--- src/rtl/hba_reg_slave.sv ---
// HBA bus responder: INTR_EN, W1C STATUS and NUM_REGS general RW registers with a one-cycle xferack.
// Optional HBA_REG_SLAVE_WSTROBE_EN adds per-register write strobes aligned with slave_xferack.
module hba_reg_slave #(
  parameter int DBUS_WIDTH        = 8,
  parameter int PERIPH_ADDR_WIDTH = 4,
  parameter int REG_ADDR_WIDTH    = 8,
  parameter int ADDR_WIDTH        = PERIPH_ADDR_WIDTH + REG_ADDR_WIDTH,
  parameter int PERIPH_ADDR       = 0,
  parameter int NUM_REGS          = 4
) (
  input  logic                           hba_clk,
  input  logic                           hba_reset_n,
  input  logic                           hba_select,
  input  logic                           hba_rnw,
  input  logic [ADDR_WIDTH-1:0]          hba_abus,
  input  logic [DBUS_WIDTH-1:0]          hba_dbus,
  input  logic [DBUS_WIDTH-1:0]          hw_status_set,
  output logic                           slave_xferack,
  output logic [DBUS_WIDTH-1:0]          slave_dbus,
  output logic [NUM_REGS*DBUS_WIDTH-1:0] slave_reg,
`ifdef HBA_REG_SLAVE_WSTROBE_EN
  output logic [NUM_REGS-1:0]            slave_wstrobe,
`endif
  output logic                           slave_intr
);

  typedef enum logic [1:0] {IDLE, ACK, WAIT_RELEASE} state_t;

  state_t                  state_q;
  logic                    xferack_q;
  logic [DBUS_WIDTH-1:0]   dbus_q;
  logic [DBUS_WIDTH-1:0]   intr_en_q;
  logic [DBUS_WIDTH-1:0]   status_q;
  logic [DBUS_WIDTH-1:0]   status_d;
  logic [DBUS_WIDTH-1:0]   regs_q [NUM_REGS];
  logic                    intr_q;
`ifdef HBA_REG_SLAVE_WSTROBE_EN
  logic [NUM_REGS-1:0]     wstrobe_q;
`endif

  logic [PERIPH_ADDR_WIDTH-1:0] slot;
  logic [REG_ADDR_WIDTH-1:0]    reg_sel;
  logic                         hit;
  logic [DBUS_WIDTH-1:0]        rd_data;
  logic [DBUS_WIDTH-1:0]        w1c_mask;

  assign slot    = hba_abus[ADDR_WIDTH-1:REG_ADDR_WIDTH];
  assign reg_sel = hba_abus[REG_ADDR_WIDTH-1:0];
  assign hit     = (state_q == IDLE) && hba_select &&
                   (slot == PERIPH_ADDR_WIDTH'(PERIPH_ADDR));

  always_comb begin
    rd_data = '0;
    if (reg_sel == REG_ADDR_WIDTH'(0)) rd_data = intr_en_q;
    if (reg_sel == REG_ADDR_WIDTH'(1)) rd_data = status_q;
    for (int k = 0; k < NUM_REGS; k++) begin
      if (reg_sel == REG_ADDR_WIDTH'(k + 2)) rd_data = regs_q[k];
    end
  end

  // Hardware set is OR-ed after the clear so a coincident set wins.
  always_comb begin
    w1c_mask = '0;
    if (hit && !hba_rnw && (reg_sel == REG_ADDR_WIDTH'(1))) w1c_mask = hba_dbus;
    status_d = (status_q & ~w1c_mask) | hw_status_set;
  end

  always_ff @(posedge hba_clk or negedge hba_reset_n) begin
    if (!hba_reset_n) begin
      state_q   <= IDLE;
      xferack_q <= 1'b0;
      dbus_q    <= '0;
      intr_en_q <= '0;
      status_q  <= '0;
      intr_q    <= 1'b0;
      for (int k = 0; k < NUM_REGS; k++) regs_q[k] <= '0;
`ifdef HBA_REG_SLAVE_WSTROBE_EN
      wstrobe_q <= '0;
`endif
    end else begin
      xferack_q <= 1'b0;
      dbus_q    <= '0;
      status_q  <= status_d;
      intr_q    <= |(status_q & intr_en_q);
`ifdef HBA_REG_SLAVE_WSTROBE_EN
      wstrobe_q <= '0;
`endif
      case (state_q)
        IDLE: begin
          if (hit) begin
            state_q   <= ACK;
            xferack_q <= 1'b1;
            if (hba_rnw) begin
              dbus_q <= rd_data;
            end else begin
              if (reg_sel == REG_ADDR_WIDTH'(0)) intr_en_q <= hba_dbus;
              for (int k = 0; k < NUM_REGS; k++) begin
                if (reg_sel == REG_ADDR_WIDTH'(k + 2)) begin
                  regs_q[k] <= hba_dbus;
`ifdef HBA_REG_SLAVE_WSTROBE_EN
                  wstrobe_q[k] <= 1'b1;
`endif
                end
              end
            end
          end
        end
        ACK:          state_q <= WAIT_RELEASE;
        WAIT_RELEASE: if (!hba_select) state_q <= IDLE;
        default:      state_q <= IDLE;
      endcase
    end
  end

  for (genvar g = 0; g < NUM_REGS; g++) begin : g_flat
    assign slave_reg[g*DBUS_WIDTH +: DBUS_WIDTH] = regs_q[g];
  end

  assign slave_xferack = xferack_q;
  assign slave_dbus    = dbus_q;
  assign slave_intr    = intr_q;
`ifdef HBA_REG_SLAVE_WSTROBE_EN
  assign slave_wstrobe = wstrobe_q;
`endif

endmodule

--- config.mk ---
export PLATFORM = asap7
export DESIGN_NAME = hba_reg_slave
export DESIGN_NICKNAME = d
export VERILOG_FILES = /design/src/rtl/hba_reg_slave.sv
export SDC_FILE = /design/constraint.sdc
export NUM_CORES = 1
export LEC_CHECK = 0
export BUFFER_PORTS_ARGS = -buffer_cell BUFx2_ASAP7_75t_R
export CORE_ASPECT_RATIO = 1.1
export CORE_MARGIN = 1
export CORE_UTILIZATION = 60
export CORNER = BC
export CTS_CLUSTER_SIZE = 40
export DETAILED_ROUTE_END_ITERATION = 10
export GPL_TIMING_DRIVEN = 0
export PLACE_DENSITY = 0.86
export SKIP_CTS_REPAIR_TIMING = 1
export SYNTH_ARGS = -nofsm -noshare
export SYNTH_HDL_FRONTEND = slang
export SYNTH_SLANG_ARGS = --single-unit
--- constraint.sdc ---
# times in ps, capacitances in fF
create_clock -name hba_clk -period 500 [get_ports hba_clk]
set_input_delay 25 -clock hba_clk [delete_from_list [all_inputs] [get_ports hba_clk]]
set_output_delay 25 -clock hba_clk [all_outputs]
set_load 5 [all_outputs]
==> results of run 1 <==
[power by group]
part           switching [mW]  leakage [nW]  internal, mW  total, mW
clock                  0.0625          1.24        0.0734      0.136
combinational          0.0286          26.1        0.0157     0.0443
sequential           0.000446          6.30         0.109      0.109
total                  0.0915          33.6         0.198      0.289
[critical path: cells and delay by family (launching register included)]
family	cells	cell delay (ps)
simple gates	3	97
flops	1	52
buf+inv	1	22
compound gates	1	20
[routing by layer]
metal	routed length (um)	global-route usage (%)
M5	54	4.34
M2	358	27.3
M7	2	0.237
M6	0	0
M4	189	3.87
M3	606	23.5
[logic make-up after synthesis]
group / synth area share (%)
simple gates: 24.7
buf+inv: 10.2
compound gates: 18.3
flops: 46.7
other cells: 0.0899
[cell type report]
class / count / area share [%]
tie cells: 60 / 4.28
well taps: 68 / 3.23
repair buffers: 89 / 10.6
inverters: 72 / 5.13
multi-input cells: 203 / 34.1
flip-flops and latches: 60 / 37.1
clock buffers: 15 / 2.64
plain buffers: 23 / 2.95
[metrics by stage]
step / hold slack [ps] / power (mW)
floorplan: 8.10 / 0.138
detailed placement: 38.5 / 0.153
global placement: 38.3 / 0.153
finish: 2.69 / 0.289
CTS: -11.5 / 0.285
global route: 1.33 / 0.296
[Yosys cell counts]
library cell / number / share of area [%]
AND2x2: 3 / 0.54
AND3x1: 24 / 4.3
AND4x1: 10 / 2.1
AND5x1: 3 / 0.72
AND5x2: 2 / 1.2
AO21x1: 13 / 2.3
AO22x1: 4 / 1.1
AOI21x1: 3 / 0.72
BUFx2: 18 / 2.7
BUFx3: 4 / 0.72
BUFx6f: 1 / 0.30
DFFASRHQNx1: 60 / 47
INVx1: 72 / 6.5
NAND2x1: 11 / 2.0
NOR2x1: 3 / 0.54
NOR3x1: 3 / 0.99
OA211x2: 16 / 3.8
OA21x2: 48 / 10
OAI21x1: 1 / 0.24
OR2x2: 3 / 0.54
OR3x1: 9 / 1.6
OR4x1: 36 / 7.5
OR5x1: 11 / 2.6
TIEHIx1: 1 / 0.090
[how the worst min path moves through the flow]
| stage | from | to | slack (ps) | cells past startpoint |
|---|---|---|---|---|
| final | hba_abus[10] | slave_xferack$_DFF_PN0_ | 3 | 3 |
| after global routing | hba_abus[10] | slave_xferack$_DFF_PN0_ | 1 | 3 |
| after CTS | hw_status_set[2] | status_q[2]$_DFF_PN0_ | -12 | 2 |
| after detailed placement | hw_status_set[2] | status_q[2]$_DFF_PN0_ | 38 | 2 |
| after global placement | hw_status_set[0] | status_q[0]$_DFF_PN0_ | 38 | 2 |
| after floorplan | hba_reset_n | intr_en_q[0]$_DFFE_PN0P_ | 8 | 0 |
==> summary.txt, run 1 <==
Timing
  • Final Hold Fails: 0
  • Max transition margin: between 30% and 40%
  • Min Tclk post-route: about 210 ps
  • Fmax: between 4 and 5 GHz
  • Final setup viols: 0
  • Final worst path period share: between 40% and 50%
  • Slew @ Worst Pin: approximately 190 ps
  • Clock Skews: between 4 and 5 ps
  • Final setup TNS: 0 ps
  • Pins Over Slew Limit: 0
  • Unrepaired setup endpoints after global routing: no
  • Setup WS post-layout: between 200 and 300 ps

Clock network
  • CTS H-tree depth: 3
  • Worst-Skew Late Latency: ~46 ps
  • CTS Buffer Depth: 2
  • TritonCTS clock tree: built
  • CTS buffer count: 9
  • Root Buffer: BUFx2
  • TritonCTS Sinks: 60
  • CTS clk-pin slew, worst paths: around 22 ps

Setup path
  • Critical path class: flip-flop to flip-flop
  • Worst r2r dst: slave_reg[25]$_DFFE_PN0P_
  • Worst reg2reg path depth: 5
  • FF-to-FF Start: state_q[0]$_DFFE_PN0P_
  • CP Launch Type: flip-flop
  • CP required: 531 ps
  • R2r setup slk: ~290 ps
  • Critical-path cell list: AND2x2 > AND5x1 > BUFx3 > AND5x2 > OA21x2
  • Crit-path slowest cell: DFFASRHQNx1
  • Critical path endpoint: slave_reg[25]$_DFFE_PN0P_
  • Crit path max fanout: 10
  • Critical Path Source: state_q[0]$_DFFE_PN0P_
  • Endpoint class of the critical path: flip-flop
  • CP peak stage delay: between 50 and 60 ps
  • Worst Path Arrival: between 200 and 250 ps

Global route
  • Remaining Overflow, GRT: 0
  • First-pass GRT wire length: 1.83 mm
  • Vias in the first global route: ~3700
  • Overall Global Routing Usage: between 10% and 20%
  • Largest net degree at the start of global routing: 61

Layout
  • Post-route cell area: 61.3 um2
  • Net count, final: 550
  • Register area: ~23 um2
  • Most common cell after layout, fill and taps aside: BUFx2
  • Max FFs per register: 32
  • Multi-input gate area: about 21 um2
  • # fillers: around 410
  • Utilization after layout: ~78%
  • Commonest cells after routing, fill and taps aside: BUFx2, INVx1, DFFASRHQNx1, TIEHIx1, OA21x2
  • Antenna diodes: 0
  • Synth-to-layout area growth: 26.0%
  • Share of layout cells above drive strength 1: between 30% and 40%
  • Non-filler instance count after layout: between 500 and 600

Detailed routing
  • DRT antenna net count: 0
  • Starting DRC count in detailed routing: between 150 and 200
  • Vias: roughly 4300
  • First-pass detailed-route iteration total: 4
  • Avg WL per Cell: ~2 um
  • Residual DRC count: 0
  • Routed wire length: approximately 1.2 mm
  • Avg Vias per Cell: a little over 7

Min path
  • Worst min-delay path class: primary input to flip-flop

Place
  • Detailed Place HPWL: around 900 um
  • Buffers on Ports: 72
  • Pre-CTS setup slack: 299 ps
  • Placed cells: approximately 560
  • Routability cong.: about 0.61
  • Area after DPL: between 50 and 60 um2

Synthesis
  • Gate Count Post-Synth: between 300 and 400
  • Yosys reg bits: 60
  • Register area share after synthesis: 46.7%
  • YS warnings: 1
  • Syn_area_per_cell: roughly 0.14 um2
  • Post-Syn Area: just under 50 um2
  • Synth unique cells: 24

Floorplan
  • Initial Util: approximately 62%
  • Rows: 34
  • Ports: 74
  • Die Width: 10.6 um
  • Die height: between 10 and 15 um
  • DIE AREA: around 120 um2
  • Core Area: roughly 78 um2

Status
  • Outcome: completed

Pwr
  • P per Cell Area: between 4000 and 5000 mW/mm2
  • VDD IR-drop max: approximately 1.4 mV
  • Leak Pwr: 33.6 nW

Job
  • Total of max-cap violations: 0
Power figures use the tool's default switching activity.
==> inputs of run 2 (changes only) <==
- CORE_UTILIZATION: 60 -> 51
- PLACE_DENSITY: 0.86 -> 0.79
- clock period: 500 -> 180 ps (I/O delays scaled with it)
==> run 2 against run 1 <==
The run now ends with setup timing unresolved. Maximum frequency grew 11%. Total power increased to 2.7 times the previous value. Flip-flop and latch count stayed put. Sequential share of layout area is 1.9 points lower. Global-route usage decreased by 1.2 points. Critical endpoint is now slave_reg[24]$_DFFE_PN0P_. Highest routed layer is now M6.
==> summary.txt, run 2 (synthesized netlist as in run 1, its figures left out) <==
Timing
  • Slew @ Worst Pin: 211 ps (was 195 ps)
  • Max transition margin: 34.1% (was 39.2%)
  • Clock Skews: 3.88 ps (was 4.25 ps)
  • Final setup TNS: -241 ps (was 0 ps)
  • Final worst path period share: 105% (was 41.8%)
  • Final setup viols: 47 (was 0)
  • Pins Over Slew Limit: 0 (unchanged)
  • Min Tclk post-route: 189 ps (was 209 ps)
  • Unrepaired setup endpoints after global routing: yes (was no)
  • Setup WS post-layout: -8.54 ps (was 291 ps)
  • Fmax: 5.30 GHz (was 4.79 GHz)
  • Final Hold Fails: 0 (unchanged)

Floorplan
  • Rows: 37 (was 34)
  • DIE AREA: 139 um2 (was 121 um2)
  • Initial Util: 52.5% (was 62.1%)
  • Core Area: 92.8 um2 (was 78.3 um2)
  • Ports: 74 (unchanged)
  • Die Width: 11.3 um (was 10.6 um)
  • Die height: 12.2 um (was 11.4 um)

Place
  • Routability cong.: 0.640 (was 0.607)
  • Placed cells: 564 (was 558)
  • Buffers on Ports: 72 (unchanged)
  • Detailed Place HPWL: 926 um (was 901 um)

Clock network
  • TritonCTS Sinks: 60 (unchanged)
  • Root Buffer: BUFx2 (unchanged)
  • Worst-Skew Late Latency: 47 ps (was 46 ps)
  • CTS H-tree depth: 3 (unchanged)
  • CTS Buffer Depth: 2 (unchanged)
  • CTS buffer count: 9 (unchanged)
  • TritonCTS clock tree: built (unchanged)
  • CTS clk-pin slew, worst paths: 22 ps (about the same)

Setup path
  • Critical path endpoint: slave_reg[24]$_DFFE_PN0P_ (was slave_reg[25]$_DFFE_PN0P_)
  • Buffers and inverters on the worst path: 3 (was 1)
  • CP Launch Type: flip-flop (unchanged)
  • R2r setup slk: -9 ps (was 291 ps)
  • FF-to-FF Start: state_q[0]$_DFFE_PN0P_ (unchanged)
  • Critical path class: flip-flop to flip-flop (unchanged)
  • Critical Path Stages: 7 (was 5)
  • Worst r2r dst: slave_reg[24]$_DFFE_PN0P_ (was slave_reg[25]$_DFFE_PN0P_)
  • Critical-path cell list: BUFx3 > NAND2x1 > OR4x2 > BUFx6f > BUFx6f > OR4x1 > OA21x2 (was AND2x2 > AND5x1 > BUFx3 > AND5x2 > OA21x2)
  • CP peak stage delay: 52 ps (about the same)
  • Crit path max-delay family: simple AND/OR/NAND/NOR gates (unchanged)
  • Endpoint class of the critical path: flip-flop (unchanged)
  • Worst reg2reg path depth: 7 (was 5)
  • Worst path most repeated cell: BUFx6f
  • Crit-path slowest cell: DFFASRHQNx1 (unchanged)
  • Critical Path Source: state_q[0]$_DFFE_PN0P_ (unchanged)
  • CP required: 223 ps (was 531 ps)
  • Worst Path Arrival: 231 ps (was 240 ps)
  • Crit path max fanout: 5 (was 10)

Layout
  • Net count, final: 581 (was 550)
  • Antenna diodes: 0 (unchanged)
  • Max FFs per register: 32 (unchanged)
  • Share of layout cells above drive strength 1: 42.4% (was 38.1%)
  • Non-filler instance count after layout: 628 (was 590)
  • Utilization after layout: 69.7% (was 78.3%)
  • # fillers: 487 (was 405)
  • Commonest cells after routing, fill and taps aside: BUFx2, INVx1, DFFASRHQNx1, TIEHIx1, OA21x2 (unchanged)
  • Synth-to-layout area growth: 32.9% (was 26.0%)
  • Most common cell after layout, fill and taps aside: BUFx2 (unchanged)

Job
  • Total of max-cap violations: 0 (unchanged)

Detailed routing
  • Vias: 4384 (was 4251)
  • Avg Vias per Cell: 6.98 (was 7.21)
  • DRT antenna net count: 0 (unchanged)
  • Routed wire length: 1.26 mm (was 1.21 mm)
  • Avg WL per Cell: 2.01 um (was 2.05 um)
  • Starting DRC count in detailed routing: 144 (was 163)
  • Residual DRC count: 0 (unchanged)
  • First-pass detailed-route iteration total: 4 (unchanged)

Pwr
  • VDD IR-drop max: 5.13 mV (was 1.37 mV)
  • Overall power: 0.794 mW (was 0.289 mW)
  • P per Cell Area: 12300 mW/mm2 (was 4720 mW/mm2)
  • Leak Pwr: 36.7 nW (was 33.6 nW)

Status
  • Failing checks: setup timing
  • Outcome: finished, violations left (was completed)

Min path
  • Worst min-delay path class: primary input to flip-flop (unchanged)
  • Worst Hold Depth: 4 (was 3)

Global route
  • Remaining Overflow, GRT: 0 (unchanged)
  • Largest net degree at the start of global routing: 61 (unchanged)
  • Vias in the first global route: 3643 (was 3705)
  • First-pass GRT wire length: 1.85 mm (was 1.83 mm)
  • Overall Global Routing Usage: 10.8% (was 12.0%)
[run 2: tightest hold or removal path, delay by kind of cell]
family	cells	cell delay [ps]
buffers and inverters	2	24
and+or+nand+nor	2	28
[run 2: layout make-up]
cell class	instances	area (um2)	share of cell area, %
plain buffers	23	2.03	3.13
repair buffers	120	8.97	13.9
clock buffers	13	1.31	2.03
tie cells	60	2.62	4.06
flip-flops and latches	60	22.7	35.2
inverters	72	3.15	4.87
clock inverters	3	0.219	0.338
multi-input cells	203	21.5	33.2
well taps	74	2.16	3.34
[run 2: power by group]
part	internal, mW	switching (mW)	total, mW	leakage (nW)
clock network	0.169	0.185	0.353	1.11
registers	0.302	0.00111	0.303	6.30
logic	0.0537	0.0842	0.138	29.2
[run 2: metal layers]
metal  wire (um)  global-route usage (%)  part of all wire [%]
M5            66                    4.67                   5.2
M7             0                       0                     0
M2           395                    24.7                    31
M3           627                    21.2                    50
M6             1                       0                 0.079
M4           168                    2.83                    13
[run 2: through the flow]
stage	area, um2	setup WS (ps)	hold slack, ps
floorplan	51.2	0.000611	-7.90
global placement	58.7	-12.8	22.4
detailed placement	58.7	-15.7	22.4
CTS	60.2	-20.8	-29.2
global route	64.7	-11.2	1.25
finish	64.7	-8.54	1.68
[run 2: worst min path at each step]
| stage | start | to |
|---|---|---|
| final | hba_abus[11] | state_q[0]$_DFFE_PN0P_ |
| after detailed placement | hw_status_set[6] | status_q[6]$_DFF_PN0_ |
| after global routing | hba_dbus[2] | slave_reg[10]$_DFFE_PN0P_ |
| after floorplan | hba_reset_n | intr_en_q[0]$_DFFE_PN0P_ |
| after global placement | hw_status_set[0] | status_q[0]$_DFF_PN0_ |
| after CTS | hw_status_set[6] | status_q[6]$_DFF_PN0_ |
